This design was run with a modified .lib file in place of the original IHP SG13G2 PDK's. Gate delays, capacitances and power were changed (see the excerpt below), so these are not the results of the original IHP SG13G2. The PDK's .lef, .gds and wire RC files are unchanged.

$ cat src/rtl/pipe_ctl_chain.sv
// Control-signal pipeline for a five-stage MIPS-style core: carries decoded ID
// controls through EXE, MEM and WB, and inserts bubbles for load-use stalls and post-jump slots.
module pipe_ctl_chain (
    input  logic        clock,
    input  logic        reset,
    input  logic        wreg,
    input  logic        m2reg,
    input  logic        wmem,
    input  logic        jal,
    input  logic        aluimm,
    input  logic        shift,
    input  logic [3:0]  aluc,
    input  logic [4:0]  rn,
    input  logic        wpcir,
    input  logic [1:0]  pcsource,
    output logic        ewreg,
    output logic        em2reg,
    output logic        ewmem,
    output logic        ejal,
    output logic        ealuimm,
    output logic        eshift,
    output logic [3:0]  ealuc,
    output logic [4:0]  ern,
    output logic        mwreg,
    output logic        mm2reg,
    output logic        mwmem,
    output logic [4:0]  mrn,
    output logic        wwreg,
    output logic        wm2reg,
    output logic [4:0]  wrn,
    output logic        ebubble,
    output logic [31:0] retire_cnt,
    output logic [31:0] stall_cnt
);

    logic id_ok;
    logic evalid;
    logic mvalid;
    logic wvalid;

    // A stalled or cancelled ID instruction enters EXE as a bubble.
    assign id_ok = wpcir & ~ebubble;

    // NOTE: all state uses non-blocking assignments so every stage samples the
    // previous stage's pre-edge value; blocking here would collapse the pipeline.
    always_ff @(posedge clock) begin
        // NOTE: reset is synchronous and clears every register, including the
        // valid bits, so in-flight instructions can never reach the retire counter.
        if (reset) begin
            ewreg      <= 1'b0;
            em2reg     <= 1'b0;
            ewmem      <= 1'b0;
            ejal       <= 1'b0;
            ealuimm    <= 1'b0;
            eshift     <= 1'b0;
            ealuc      <= 4'd0;
            ern        <= 5'd0;
            mwreg      <= 1'b0;
            mm2reg     <= 1'b0;
            mwmem      <= 1'b0;
            mrn        <= 5'd0;
            wwreg      <= 1'b0;
            wm2reg     <= 1'b0;
            wrn        <= 5'd0;
            ebubble    <= 1'b0;
            evalid     <= 1'b0;
            mvalid     <= 1'b0;
            wvalid     <= 1'b0;
            retire_cnt <= 32'd0;
            stall_cnt  <= 32'd0;
        end else begin
            if (id_ok) begin
                ewreg   <= wreg;
                em2reg  <= m2reg;
                ewmem   <= wmem;
                ejal    <= jal;
                ealuimm <= aluimm;
                eshift  <= shift;
                ealuc   <= aluc;
                ern     <= jal ? 5'd31 : rn;
            end else begin
                ewreg   <= 1'b0;
                em2reg  <= 1'b0;
                ewmem   <= 1'b0;
                ejal    <= 1'b0;
                ealuimm <= 1'b0;
                eshift  <= 1'b0;
                ealuc   <= 4'd0;
                ern     <= 5'd0;
            end

            mwreg  <= ewreg;
            mm2reg <= em2reg;
            mwmem  <= ewmem;
            mrn    <= ern;

            wwreg  <= mwreg;
            wm2reg <= mm2reg;
            wrn    <= mrn;

            evalid <= id_ok;
            mvalid <= evalid;
            wvalid <= mvalid;

            // Gating with id_ok means a stalled jump re-evaluates later and a
            // cancelled slot cannot redirect.
            ebubble <= (pcsource != 2'b00) & id_ok;

            if (wvalid)
                retire_cnt <= retire_cnt + 32'd1;
            if (!wpcir)
                stall_cnt <= stall_cnt + 32'd1;
        end
    end

endmodule

$ cat config.mk
export PLATFORM = ihp-sg13g2
export DESIGN_NAME = pipe_ctl_chain
export DESIGN_NICKNAME = d
export VERILOG_FILES = /design/src/rtl/pipe_ctl_chain.sv
export SDC_FILE = /design/constraint.sdc
export NUM_CORES = 1
export LEC_CHECK = 0
export ABC_AREA = 1
export BUFFER_PORTS_ARGS = -buffer_cell sg13g2_buf_4
export CORE_ASPECT_RATIO = 0.9
export CORE_MARGIN = 22
export CORE_UTILIZATION = 40
export CTS_CLUSTER_SIZE = 4
export DETAILED_ROUTE_END_ITERATION = 16
export HOLD_SLACK_MARGIN = 0.1
export LIB_FILES = /design/modified/sg13g2_stdcell_typ_1p20V_25C.lib
export PLACE_DENSITY = 0.71
export SLEW_MARGIN = 20
export SYNTH_ARGS = -nofsm -noshare
export SYNTH_HDL_FRONTEND = slang
export SYNTH_SLANG_ARGS = --single-unit
$ cat constraint.sdc
create_clock -name clock -period 3.9 [get_ports clock]
set_input_delay 1.17 -clock clock [delete_from_list [all_inputs] [get_ports clock]]
set_output_delay 1.17 -clock clock [all_outputs]
set_load 0.01 [all_outputs]
$ cat ihp-sg13g2_excerpts/config.mk
# Excerpt of ihp-sg13g2/config.mk
# A value set with ?= is a default, which the design's own settings replace.
export DONT_USE_CELLS += \
sg13g2_lgcp_1 \
sg13g2_sighold \
sg13g2_slgcp_1 \
sg13g2_dfrbp_2
export MIN_ROUTING_LAYER    ?= Metal2
export MAX_ROUTING_LAYER    ?= Metal5
$ cat ihp-sg13g2_excerpts/tech.lef
# Excerpt of ihp-sg13g2/lef/sg13g2_tech.lef
LAYER Metal2
  TYPE ROUTING ;
  DIRECTION VERTICAL ;
  PITCH 0.48 ;
  WIDTH 0.20 ;
END Metal2
LAYER Metal3
  TYPE ROUTING ;
  DIRECTION HORIZONTAL ;
  PITCH 0.42 ;
  WIDTH 0.20 ;
END Metal3
LAYER Metal4
  TYPE ROUTING ;
  DIRECTION VERTICAL ;
  PITCH 0.48 ;
  WIDTH 0.20 ;
END Metal4
LAYER Metal5
  TYPE ROUTING ;
  DIRECTION HORIZONTAL ;
  PITCH 0.42 ;
  WIDTH 0.20 ;
END Metal5
# Excerpt of ihp-sg13g2/lef/sg13g2_stdcell.lef
SITE CoreSite
  CLASS CORE ;
  SIZE 0.48 BY 3.78 ;
END CoreSite
$ cat ihp-sg13g2_excerpts/setRC.tcl
# Excerpt of ihp-sg13g2/setRC.tcl
# kohm/um and pF/um, for estimates until the routed wires are extracted.
set_layer_rc -layer Metal2 -resistance 2.53519E-03 -capacitance 1.69121E-04
set_layer_rc -layer Metal3 -resistance 1.54329E-03 -capacitance 1.82832E-04
set_layer_rc -layer Metal4 -resistance 6.31424E-04 -capacitance 1.66454E-04
set_layer_rc -layer Metal5 -resistance 6.84051E-04 -capacitance 8.57431E-05
set_wire_rc -signal -resistance 2.07259E-03 -capacitance 1.73072E-04
set_wire_rc -clock -resistance 2.48603E-03 -capacitance 1.44812E-04
$ cat ihp-sg13g2_excerpts/modified/cells.lib
/* modified .lib: these are not the original PDK's values */
/* An excerpt, not the whole library; the values are the modified ones that the flow read. It holds,
   for a selection of cell families, the type with the most total area after synthesis of the first
   run. Some cells of the worst setup path after layout of the first run are included. Delay tables
   are given for some arcs of that path, cut to the rows and columns near its slews and loads.
   Further tables are examples, with their first few index points only. Other cells, attributes and
   tables are omitted. */
/* /design/modified/sg13g2_stdcell_typ_1p20V_25C.lib (modified) */
library (sg13g2_stdcell_typ_1p20V_25C) {
  delay_model : table_lookup;
  capacitive_load_unit (1,pf);
  leakage_power_unit : "1pW";
  time_unit : "1ns";
  voltage_unit : "1V";
  nom_voltage : 1.2;
  power_lut_template (POWER_7x7ds1) {
    variable_1 : input_transition_time;
    variable_2 : total_output_net_capacitance;
  }
  lu_table_template (TIMING_DELAY_7x7ds1) {
    variable_1 : input_net_transition;
    variable_2 : total_output_net_capacitance;
  }
  power_lut_template (passive_POWER_7x1ds1) {
    variable_1 : input_transition_time;
  }
  cell (sg13g2_a21o_1) {
    area : 12.7008;
    cell_leakage_power : 258.022;
    pin (X) {
      direction : "output";
      function : "((A1*A2)+B1)";
      timing () {
        related_pin : "A1";
        timing_sense : positive_unate;
        timing_type : combinational;
        cell_rise (TIMING_DELAY_7x7ds1) {
          index_1 ("0.0186, 0.0966, 0.174");
          index_2 ("0.001, 0.0234");
          values ( \
            "0.109845, 0.205986", \
            "0.158634, 0.254944", \
            "0.193211, 0.291048" \
          );
        }
      }
    }
    pin (A1) {
      direction : "input";
      capacitance : 0.00317957;
      rise_capacitance : 0.00317068;
      fall_capacitance : 0.00318847;
    }
    pin (A2) {
      direction : "input";
      capacitance : 0.00328459;
      rise_capacitance : 0.00333613;
      fall_capacitance : 0.00323304;
    }
    pin (B1) {
      direction : "input";
      capacitance : 0.00307901;
      rise_capacitance : 0.00315427;
      fall_capacitance : 0.00300375;
    }
  }
  cell (sg13g2_and3_1) {
    area : 12.7008;
    cell_leakage_power : 231.726;
    pin (X) {
      direction : "output";
      function : "(A*B*C)";
      timing () {
        related_pin : "A";
        timing_sense : positive_unate;
        timing_type : combinational;
        cell_rise (TIMING_DELAY_7x7ds1) {
          index_1 ("0.0186, 0.0966");
          index_2 ("0.001, 0.0234");
          values ( \
            "0.101587, 0.187024", \
            "0.137521, 0.223534" \
          );
        }
      }
    }
    pin (A) {
      direction : "input";
      capacitance : 0.00273858;
      rise_capacitance : 0.00273089;
      fall_capacitance : 0.00274626;
    }
    pin (B) {
      direction : "input";
      capacitance : 0.00271556;
      rise_capacitance : 0.00276105;
      fall_capacitance : 0.00267007;
    }
    pin (C) {
      direction : "input";
      capacitance : 0.00272428;
      rise_capacitance : 0.00278274;
      fall_capacitance : 0.00266582;
    }
  }
  cell (sg13g2_buf_1) {
    area : 7.2576;
    cell_leakage_power : 214.015;
    pin (X) {
      direction : "output";
      function : "A";
    }
    pin (A) {
      direction : "input";
      capacitance : 0.00217285;
      rise_capacitance : 0.00220102;
      fall_capacitance : 0.00214469;
    }
  }
  cell (sg13g2_buf_4) {
    area : 14.5152;
    pin (X) {
      direction : "output";
      function : "A";
      timing () {
        related_pin : "A";
        timing_sense : positive_unate;
        timing_type : combinational;
        cell_fall (TIMING_DELAY_7x7ds1) {
          index_1 ("0.0186, 0.0966");
          index_2 ("0.001, 0.0936, 0.156");
          values ( \
            "0.0711868, 0.144376, 0.184747", \
            "0.113823, 0.188163, 0.228712" \
          );
        }
      }
    }
    pin (A) {
      direction : "input";
      capacitance : 0.00355406;
      rise_capacitance : 0.00370483;
      fall_capacitance : 0.00340331;
    }
  }
  cell (sg13g2_dfrbpq_1) {
    area : 48.9888;
    cell_leakage_power : 1414.13;
    pin (Q) {
      direction : "output";
      function : "IQ";
      timing () {
        related_pin : "CLK";
        timing_sense : non_unate;
        timing_type : rising_edge;
        cell_rise (TIMING_DELAY_7x7ds1) {
          index_1 ("0.0186, 0.0966, 0.174");
          index_2 ("0.001, 0.0234");
          values ( \
            "0.14537, 0.206047", \
            "0.180311, 0.241523", \
            "0.204183, 0.265283" \
          );
        }
      }
    }
    pin (CLK) {
      direction : "input";
      capacitance : 0.00249271;
      rise_capacitance : 0.00267242;
      fall_capacitance : 0.00228306;
      internal_power () {
        rise_power (passive_POWER_7x1ds1) {
          index_1 ("0.0186, 0.0966");
          values ( \
            "0.015576, 0.0150313" \
          );
        }
      }
    }
    pin (D) {
      direction : "input";
      capacitance : 0.00127766;
      rise_capacitance : 0.00126858;
      fall_capacitance : 0.00128675;
    }
    pin (RESET_B) {
      direction : "input";
      capacitance : 0.00457799;
      rise_capacitance : 0.00458693;
      fall_capacitance : 0.00457054;
    }
    ff (IQ,IQN) {
      clear : "RESET_B'";
      clocked_on : "CLK";
      next_state : "D";
    }
  }
  cell (sg13g2_inv_1) {
    area : 5.4432;
    cell_leakage_power : 86.3144;
    pin (Y) {
      direction : "output";
      function : "!(A)";
      timing () {
        related_pin : "A";
        timing_sense : negative_unate;
        timing_type : combinational;
        cell_fall (TIMING_DELAY_7x7ds1) {
          index_1 ("0.0966, 0.174");
          index_2 ("0.001, 0.0234, 0.039");
          values ( \
            "0.0432558, 0.128457, 0.169475", \
            "0.0549434, 0.165566, 0.213827" \
          );
        }
      }
      internal_power () {
        related_pin : "A";
        rise_power (POWER_7x7ds1) {
          index_1 ("0.0186, 0.0966, 0.174");
          index_2 ("0.001, 0.0234, 0.039");
          values ( \
            "0.002232, 0.00287022, 0.00286144", \
            "0.00223134, 0.00251495, 0.00262764", \
            "0.00250106, 0.00243307, 0.00250115" \
          );
        }
      }
    }
    pin (A) {
      direction : "input";
      capacitance : 0.00306817;
      rise_capacitance : 0.00312354;
      fall_capacitance : 0.00301281;
    }
  }
  cell (sg13g2_inv_2) {
    area : 7.2576;
    pin (Y) {
      direction : "output";
      function : "!(A)";
      timing () {
        related_pin : "A";
        timing_sense : negative_unate;
        timing_type : combinational;
        cell_fall (TIMING_DELAY_7x7ds1) {
          index_1 ("0.0966, 0.174, 0.3294");
          index_2 ("0.001, 0.0468");
          values ( \
            "0.0372977, 0.127801", \
            "0.0468288, 0.164797", \
            "0.0587868, 0.220045" \
          );
        }
      }
    }
    pin (A) {
      direction : "input";
      capacitance : 0.00607212;
      rise_capacitance : 0.00618075;
      fall_capacitance : 0.00596348;
    }
  }
  cell (sg13g2_nand2_1) {
    area : 7.2576;
    cell_leakage_power : 179.553;
    pin (Y) {
      direction : "output";
      function : "!(A*B)";
      timing () {
        related_pin : "A";
        timing_sense : negative_unate;
        timing_type : combinational;
        cell_rise (TIMING_DELAY_7x7ds1) {
          index_1 ("0.0186, 0.0966, 0.174");
          index_2 ("0.001, 0.0234, 0.039");
          values ( \
            "0.0352129, 0.134633, 0.201649", \
            "0.0677437, 0.200745, 0.270151", \
            "0.0839779, 0.253127, 0.330823" \
          );
        }
      }
    }
    pin (A) {
      direction : "input";
      capacitance : 0.00320338;
      rise_capacitance : 0.00324968;
      fall_capacitance : 0.00315708;
    }
    pin (B) {
      direction : "input";
      capacitance : 0.00330571;
      rise_capacitance : 0.00343659;
      fall_capacitance : 0.00317482;
    }
  }
  cell (sg13g2_nor3_1) {
    area : 9.072;
    cell_leakage_power : 185.414;
    pin (Y) {
      direction : "output";
      function : "!(A+B+C)";
      internal_power () {
        related_pin : "C";
        rise_power (POWER_7x7ds1) {
          index_1 ("0.0186, 0.0966, 0.174");
          index_2 ("0.001, 0.0234, 0.039");
          values ( \
            "0.00393928, 0.0043726, 0.00436406", \
            "0.00376026, 0.0040881, 0.0041081", \
            "0.00391643, 0.00401415, 0.00403492" \
          );
        }
      }
    }
    pin (A) {
      direction : "input";
      capacitance : 0.00267977;
      rise_capacitance : 0.00264342;
      fall_capacitance : 0.00271612;
    }
    pin (B) {
      direction : "input";
      capacitance : 0.00268981;
      rise_capacitance : 0.00268126;
      fall_capacitance : 0.00269837;
    }
    pin (C) {
      direction : "input";
      capacitance : 0.0025799;
      rise_capacitance : 0.0026488;
      fall_capacitance : 0.00251099;
    }
  }
  cell (sg13g2_nor3_2) {
    area : 16.3296;
    pin (Y) {
      direction : "output";
      function : "!(A+B+C)";
      timing () {
        related_pin : "A";
        timing_sense : negative_unate;
        timing_type : combinational;
        cell_rise (TIMING_DELAY_7x7ds1) {
          index_1 ("0.0186, 0.0966");
          index_2 ("0.001, 0.0468");
          values ( \
            "0.0635366, 0.249807", \
            "0.0863503, 0.274703" \
          );
        }
      }
      timing () {
        related_pin : "C";
        timing_sense : negative_unate;
        timing_type : combinational;
        cell_rise (TIMING_DELAY_7x7ds1) {
          index_1 ("0.0186, 0.0966");
          index_2 ("0.001, 0.0468");
          values ( \
            "0.0421311, 0.230709", \
            "0.0632699, 0.257383" \
          );
        }
      }
    }
    pin (A) {
      direction : "input";
      capacitance : 0.00512612;
      rise_capacitance : 0.00506758;
      fall_capacitance : 0.00518467;
    }
    pin (B) {
      direction : "input";
      capacitance : 0.0051191;
      rise_capacitance : 0.00511763;
      fall_capacitance : 0.00512056;
    }
    pin (C) {
      direction : "input";
      capacitance : 0.00495895;
      rise_capacitance : 0.0051114;
      fall_capacitance : 0.00480648;
    }
  }
  cell (sg13g2_nor4_1) {
    area : 10.8864;
    pin (Y) {
      direction : "output";
      function : "!(A+B+C+D)";
      timing () {
        related_pin : "D";
        timing_sense : negative_unate;
        timing_type : combinational;
        cell_rise (TIMING_DELAY_7x7ds1) {
          index_1 ("0.0186, 0.0966, 0.174");
          index_2 ("0.001, 0.0234");
          values ( \
            "0.064867, 0.310022", \
            "0.0871238, 0.333206", \
            "0.104411, 0.357868" \
          );
        }
      }
    }
    pin (A) {
      direction : "input";
      capacitance : 0.00265821;
      rise_capacitance : 0.00262764;
      fall_capacitance : 0.00268877;
    }
    pin (B) {
      direction : "input";
      capacitance : 0.00267267;
      rise_capacitance : 0.00266454;
      fall_capacitance : 0.00268079;
    }
    pin (C) {
      direction : "input";
      capacitance : 0.00264537;
      rise_capacitance : 0.00265769;
      fall_capacitance : 0.00263305;
    }
    pin (D) {
      direction : "input";
      capacitance : 0.00252101;
      rise_capacitance : 0.00260277;
      fall_capacitance : 0.00243925;
    }
  }
  cell (sg13g2_tiehi) {
    area : 7.2576;
    cell_leakage_power : 133.552;
    pin (L_HI) {
      direction : "output";
      function : "1";
    }
  }
}
(results with the modified .lib)
; Use of the excerpt's cells after synthesis of the first run
[synth_cells_by_type]
columns = cell, count, area_um2
row1 = dfrbpq_1, 98, 4800.9
row2 = nor3_1, 80, 725.8
row3 = inv_1, 81, 440.9
row4 = nor4_1, 18, 196.0
row5 = nor3_2, 6, 98.0
row6 = buf_1, 10, 72.6
row7 = inv_2, 10, 72.6
row8 = a21o_1, 5, 63.5
row9 = nand2_1, 8, 58.1
row10 = and3_1, 2, 25.4
row11 = tiehi, 1, 7.3
row12 = types not in the excerpt (10), 138, 1282.8
row13 = all cells, 457, 7843.7

; Worst setup path after layout of the first run, arc by arc
; Loads are pin plus wire capacitance. Wire resistance can move a delay away from a plain table lookup.
[layout_launch]
path_type = input-to-reg
input_arrival_ns = 1.1700
[layout_path_arcs]
columns = cell, pins, edges, wire_delay_in_ns, in_slew_ns, load_cap_pF, arc_delay_ns, t_out_ns
row1 = buf_4, A to X, fall to fall, 0.0000, 0.0001, 0.0282, 0.0822, 1.2523
row2 = nor3_2, A to Y, fall to rise, 0.0005, 0.0393, 0.0132, 0.1194, 1.3722
row3 = inv_1, A to Y, rise to fall, 0.0001, 0.1064, 0.0090, 0.0762, 1.4484
row4 = nor4_2, D to Y, fall to rise, 0.0001, 0.0533, 0.0101, 0.1167, 1.5652
row5 = inv_1, A to Y, rise to fall, 0.0001, 0.1315, 0.0144, 0.1064, 1.6717
row6 = nor4_2, D to Y, fall to rise, 0.0002, 0.0801, 0.0145, 0.1488, 1.8206
row7 = inv_2, A to Y, rise to fall, 0.0001, 0.1628, 0.0126, 0.0742, 1.8949
row8 = nor4_2, D to Y, fall to rise, 0.0001, 0.0518, 0.0108, 0.1201, 2.0152
row9 = inv_1, A to Y, rise to fall, 0.0001, 0.1355, 0.0131, 0.1018, 2.1171
row10 = nor4_2, D to Y, fall to rise, 0.0002, 0.0754, 0.0145, 0.1476, 2.2648
row11 = inv_2, A to Y, rise to fall, 0.0001, 0.1627, 0.0138, 0.0771, 2.3420
row12 = nor4_2, D to Y, fall to rise, 0.0001, 0.0541, 0.0121, 0.1281, 2.4702
row13 = inv_1, A to Y, rise to fall, 0.0002, 0.1452, 0.0123, 0.1015, 2.5718
row14 = nor4_2, D to Y, fall to rise, 0.0001, 0.0743, 0.0139, 0.1436, 2.7155
row15 = inv_1, A to Y, rise to fall, 0.0002, 0.1581, 0.0087, 0.0887, 2.8044
row16 = nor3_2, C to Y, fall to rise, 0.0001, 0.0622, 0.0114, 0.0975, 2.9019
row17 = inv_1, A to Y, rise to fall, 0.0001, 0.0987, 0.0088, 0.0736, 2.9756
row18 = nor3_2, C to Y, fall to rise, 0.0000, 0.0512, 0.0122, 0.0976, 3.0732
row19 = inv_1, A to Y, rise to fall, 0.0001, 0.1314, 0.0068, 0.0733, 3.1466
row20 = nor4_1, D to Y, fall to rise, 0.0000, 0.0500, 0.0034, 0.1005, 3.2471
row21 = nor3_1, C to Y, rise to fall, 0.0000, 0.1097, 0.0027, 0.0503, 3.2975
[layout_path_end]
arrival_time_ns = 3.2975
required_time_ns = 4.1146
path_slack_ns = 0.8170

(results with the modified .lib)
==> impl_metrics.ini, run 1 <==
[cells_and_area]
final_nets = 710
area_growth_pct = 41.5
antenna_cells = 0
mostFrequentLayoutCell = buf_4
final_cells = 702
n_fill_cell = 995
layout-drive-gt1-share = 0.256
final_cell_mix = buf_4, dfrbpq_1, tiehi

[hold_path]
min_path_type = flip-flop to flip-flop
min_to = wvalid
hold_path_startpoint = mvalid
hold_depth = 1

[run_status]
outcome = complete, but fails checks
violations = max-fanout violations

[synth]
syn_inst = 457
syn_area_um2 = 7840
synth.avg_cell_area_um2 = 17.2
ys_seq_area_frac = 0.612
yosysWarnings = 1
synth_top_area_share = 0.612
ys_seq_elements = 98
ys_top_cells_by_area = dfrbpq_1, nor3_1, nor2_1
synth_cell_types = 21
synth_top_cell_by_area = dfrbpq_1

[setup_path]
r2r_slack_ps = 1480
startpoint_type = primary input
critPathCaptureType = flip-flop
r2r-end = retire_cnt[28]
reg2regPathDepth = 20
crit_start = wpcir
cp.arrival_ps = 3300
reg2reg_from = retire_cnt[0]
worstPathMaxFanout = 5
required_ps = 4110
timing_worst_setup_path_type = primary input to flip-flop

[route]
totalWireLength_um = 14500
dr.first_iter.drc_count = 121
avgRoutedWirePerCell_um = 20.6
num_vias = 3422
viasPerCell = 4.87
post-route-drc-count = 0
ant_nets = 0
firstDrtPassIters = 4

[grt]
globalRoute.busiestLayer = Metal2
grt_use_metal4 = 0
track_usage = 0.0593
grt_pass1_vias = 3669
grt_pass1_wl_um = 22900
grt.overflow.total = 0
grt_util_metal3 = 0.0960
antenna_found_initial = 0
grt_max_degree = 17
use_metal2 = 0.147

[sta]
setup_viol = 0
slew_violations = 0
tns_ps = 0
drv_fanout = 1
fin_crit_sh = 0.791
max_freq_ghz = 0.324
layout_min_cycle_time_ps = 3080
grt_setup_unrepaired = false
finalHoldViolations = 0
skew_ps = 15.7
tightest_slew_ps = 431
holdWs_ps = 241
slew_headroom = 0.828

[floorplanning]
fp.coreArea_um2 = 18900
initial_core_util = 0.414
io_pins = 115
die-area_um2 = 33900
tap_cells = 0
die_w_um = 192
die_y_um = 177
core.rowCount = 34

[clock_tree]
cts_buffers = 17
cts-root-buf = buf_8
ctsHoldBuffers = 0
cts.sinks = 98
cts_tree = done
htreeDepth = 4
postCtsSetupBuffers = 0
clock_path_buffers = 2
clk_pin_slew_worst_paths_ps = 30
cts_resized = 0
worstSkewPairLatency_ps = 340

[pwr]
leakage_nw = 1280
powerDensity_nw_per_um2 = 278
ir_drop_uv = 2880

[placed_design]
placed_cells = 671
numPortBuffers = 114
hpwlAfterDp_um = 11900
routabilityCongestion = 0.559

[run]
drv_cap = 0
[cell usage after synthesis, drive strengths merged]
master / n
a21o: 5
a21oi: 1
and2: 1
and3: 2
buf: 10
dfrbpq: 98
inv: 91
nand2: 10
nand3: 2
nand4: 2
nor2: 86
nor2b: 31
nor3: 86
nor4: 31
tiehi: 1
[cell families after synthesis]
logic type	after synthesis	share of synthesized area
and+or+nand+nor	251	0.303
buffers and inverters	101	0.0747
DFF	98	0.612
AOI/OAI and AO/OA	6	0.00925
other	1	0.000925
[worst max-delay path by stage]
stage,end,slack (ps),cells after the start
floorplan,stall_cnt[29],900,19
CTS,stall_cnt[29],840,20
detailed placement,stall_cnt[29],510,20
finish,stall_cnt[29],820,21
global route,stall_cnt[29],490,20
global placement,stall_cnt[29],600,20
[through the flow]
stage	utilization	area (µm²)	total power [mW]	setup slack, ps
floorplan	-	8550	2.00	900
global placement	0.540	10200	2.04	603
detailed placement	0.540	10200	2.04	505
CTS	0.586	11100	3.11	842
global route	0.586	11100	3.15	488
finish	0.586	11100	3.09	817
[state kept, by name (all words and copies together), names as in the netlist, 4 cells and up]
signal,cells
ealuc,4
ern,5
mrn,5
retire_cnt,32
stall_cnt,32
wrn,5
[cell type report]
class                      instances  area, µm²  share of cell area
sequential                        98       4800               0.432
multi-input combinational        257       2450               0.221
timing repair buffer             127       1750               0.158
clock buffer                      31        876              0.0789
tie                               98        711              0.0641
inverter                          91        513              0.0463
[worst max-delay path, stage by stage]
cell    delay [ps]
buf_4           80
nor3_2         120
inv_1           80
nor4_2         120
inv_1          110
nor4_2         150
inv_2           70
nor4_2         120
inv_1          100
nor4_2         150
inv_2           80
nor4_2         130
inv_1          100
nor4_2         140
inv_1           90
nor3_2         100
inv_1           70
nor3_2         100
inv_1           70
nor4_1         100
nor3_1          50
[routing by layer]
metal	part of all wire	wire, µm	up-vias
Metal2	0.56	8070	1469
Metal4	0.0053	76	2
Metal3	0.44	6300	32
Metal5	0.00076	11	-
Metal1	-	-	1919
[report_power, final]
group	switching [mW]	internal (mW)	total, mW
clock	0.282	0.786	1.07
sequential	0.00466	1.94	1.95
combinational	0.0316	0.0378	0.0696
(Power assumes the default switching activity.)
==> run 2: changes to the inputs <==
Clock period 3.9 ns to 3.15 ns, I/O delays scaled along.
(results with the modified .lib)
==> run 2 against run 1 <==
Effect of this change:
- the flow still finishes with violations (max-fanout violations)
- clock skew shrank 1.8 ps
- cell count grew 0.14%
- register-to-register slack lost 910 ps
- clock-buffer cell count is the same
- total power grew 24%
- cell area is essentially flat
- sequential share of layout area is essentially flat
- hold slack lost 9.3 ps
- flip-flop and latch count is the same
- combinational power grew 24%
- die area is the same
- critical path depth is the same
- highest routed layer is now Metal4
==> impl_metrics.ini, run 2 (synthesis results as in run 1) <==
[sta]
tightest_slew_ps = 450
holdWs_ps = 231
grt_setup_unrepaired = false
finalHoldViolations = 0
slew_violations = 0
layout_min_cycle_time_ps = 2920
tns_ps = 0
slew_headroom = 0.821
setup_viol = 0
skew_ps = 13.9
drv_fanout = 1
fin_crit_sh = 0.928
max_freq_ghz = 0.342

[clock_tree]
cts-root-buf = buf_8
worstSkewPairLatency_ps = 340
postCtsSetupBuffers = 0
cts_tree = done
ctsHoldBuffers = 0
cts.sinks = 98
clock_path_buffers = 2
cts_buffers = 17
clk_pin_slew_worst_paths_ps = 30
cts_resized = 0
htreeDepth = 4

[pwr]
ir_drop_uv = 2700
power_mw = 3.82
powerDensity_nw_per_um2 = 344
leakage_nw = 1290

[floorplanning]
die-area_um2 = 33900
initial_core_util = 0.414
die_w_um = 192
tap_cells = 0
fp.coreArea_um2 = 18900
io_pins = 115
core.rowCount = 34
die_y_um = 177

[cells_and_area]
final_cells = 703
final_cell_mix = buf_4, dfrbpq_1, tiehi
layout-drive-gt1-share = 0.256
postLayoutCoreUtil = 0.587
final_nets = 711
n_fill_cell = 981
mostFrequentLayoutCell = buf_4
area_growth_pct = 41.6
reg_top3 = retire_cnt: 32 flops, stall_cnt: 32 flops
antenna_cells = 0

[run_status]
violations = max-fanout violations
outcome = complete, but fails checks

[route]
post-route-drc-count = 0
metal4_wirelength_um = 233
avgRoutedWirePerCell_um = 21.4
totalWireLength_um = 15100
num_vias = 3465
firstDrtPassIters = 4
viasPerCell = 4.93
dr.first_iter.drc_count = 129
route.layer.metal2.wl_um = 8330
ant_nets = 0
metal3WireLength_um = 6510

[grt]
track_usage = 0.0605
grt_pass1_vias = 3558
antenna_found_initial = 0
grt_pass1_wl_um = 23100
grt_max_degree = 17
grt.overflow.total = 0

[setup_path]
r2r-end = retire_cnt[31]
startpoint_type = primary input
path_cells = buf_4, nor3_2, inv_1, nor4_2, inv_1, nor4_2, inv_2, nor4_2, inv_1, nor4_2, inv_2, nor4_2, inv_1, nor4_2, inv_1, nor3_2, inv_1, nor3_2, inv_1, nor4_1, nor3_1
crit_path_max_incr_delay_ps = 160
reg2reg_from = wvalid
timing_worst_setup_path_type = primary input to flip-flop
crit_top_cell = inv_1
critical_path.slowest_cell = nor4_2
worstPathMaxFanout = 5
cp.arrival_ps = 3140
r2r_slack_ps = 570
required_ps = 3370
critPathCaptureType = flip-flop
reg2regPathDepth = 19

[run]
drv_cap = 0

[hold_path]
hold_path_startpoint = evalid
min_path_type = flip-flop to flip-flop
hold_depth = 1
min_to = mvalid

[placed_design]
placed_cells = 672
numPortBuffers = 114
routabilityCongestion = 0.559
hpwlAfterDp_um = 12200
[run 2: cell count changes in the layout (fill, tap and decap cells not counted), sizes merged]
cell / change
buf: +1
[run 2: worst max path at each step]
| stage | startpoint | to | slack, ps | cells past startpoint |
|---|---|---|---|---|
| floorplan | wpcir | stall_cnt[29] | 380 | 19 |
| global placement | wpcir | stall_cnt[24] | 90 | 21 |
| detailed placement | wpcir | stall_cnt[24] | -80 | 21 |
| CTS | wpcir | stall_cnt[24] | 270 | 21 |
| global route | wpcir | stall_cnt[24] | 30 | 21 |
| finish | wpcir | stall_cnt[29] | 230 | 21 |
[run 2: worst max-delay path: cells and delay by family]
| kind | cells | cell delay, ps |
|---|---|---|
| AND/OR/NAND/NOR | 11 | 1320 |
| buffers and inverters | 10 | 890 |
[run 2: per-stage QoR]
stage | setup slack [ps] | instance area [µm²]
floorplan | 375 | 8550
global placement | 91.0 | 10200
detailed placement | -76.3 | 10200
CTS | 272 | 11100
global route | 25.3 | 11100
finish | 226 | 11100
[run 2: layout make-up]
type | count | area [µm²] | share of cell area
clock buffer | 31 | 876 | 0.0789
sequential | 98 | 4800 | 0.432
inverter | 91 | 513 | 0.0462
multi-input combinational | 257 | 2450 | 0.221
timing repair buffer | 128 | 1760 | 0.158
tie | 98 | 711 | 0.0640
[run 2: power by group]
| part | total [mW] | internal, mW | switching, mW |
|---|---|---|---|
| clock network | 1.32 | 0.973 | 0.350 |
| registers | 2.41 | 2.40 | 0.00561 |
| logic | 0.0866 | 0.0468 | 0.0396 |
| total | 3.82 | 3.42 | 0.396 |
[run 2: per-layer routing]
layer   global-route usage  part of all wire
Metal2               0.154              0.55
Metal5                   0                 0
Metal3              0.0945              0.43
Metal4            0.000532             0.015
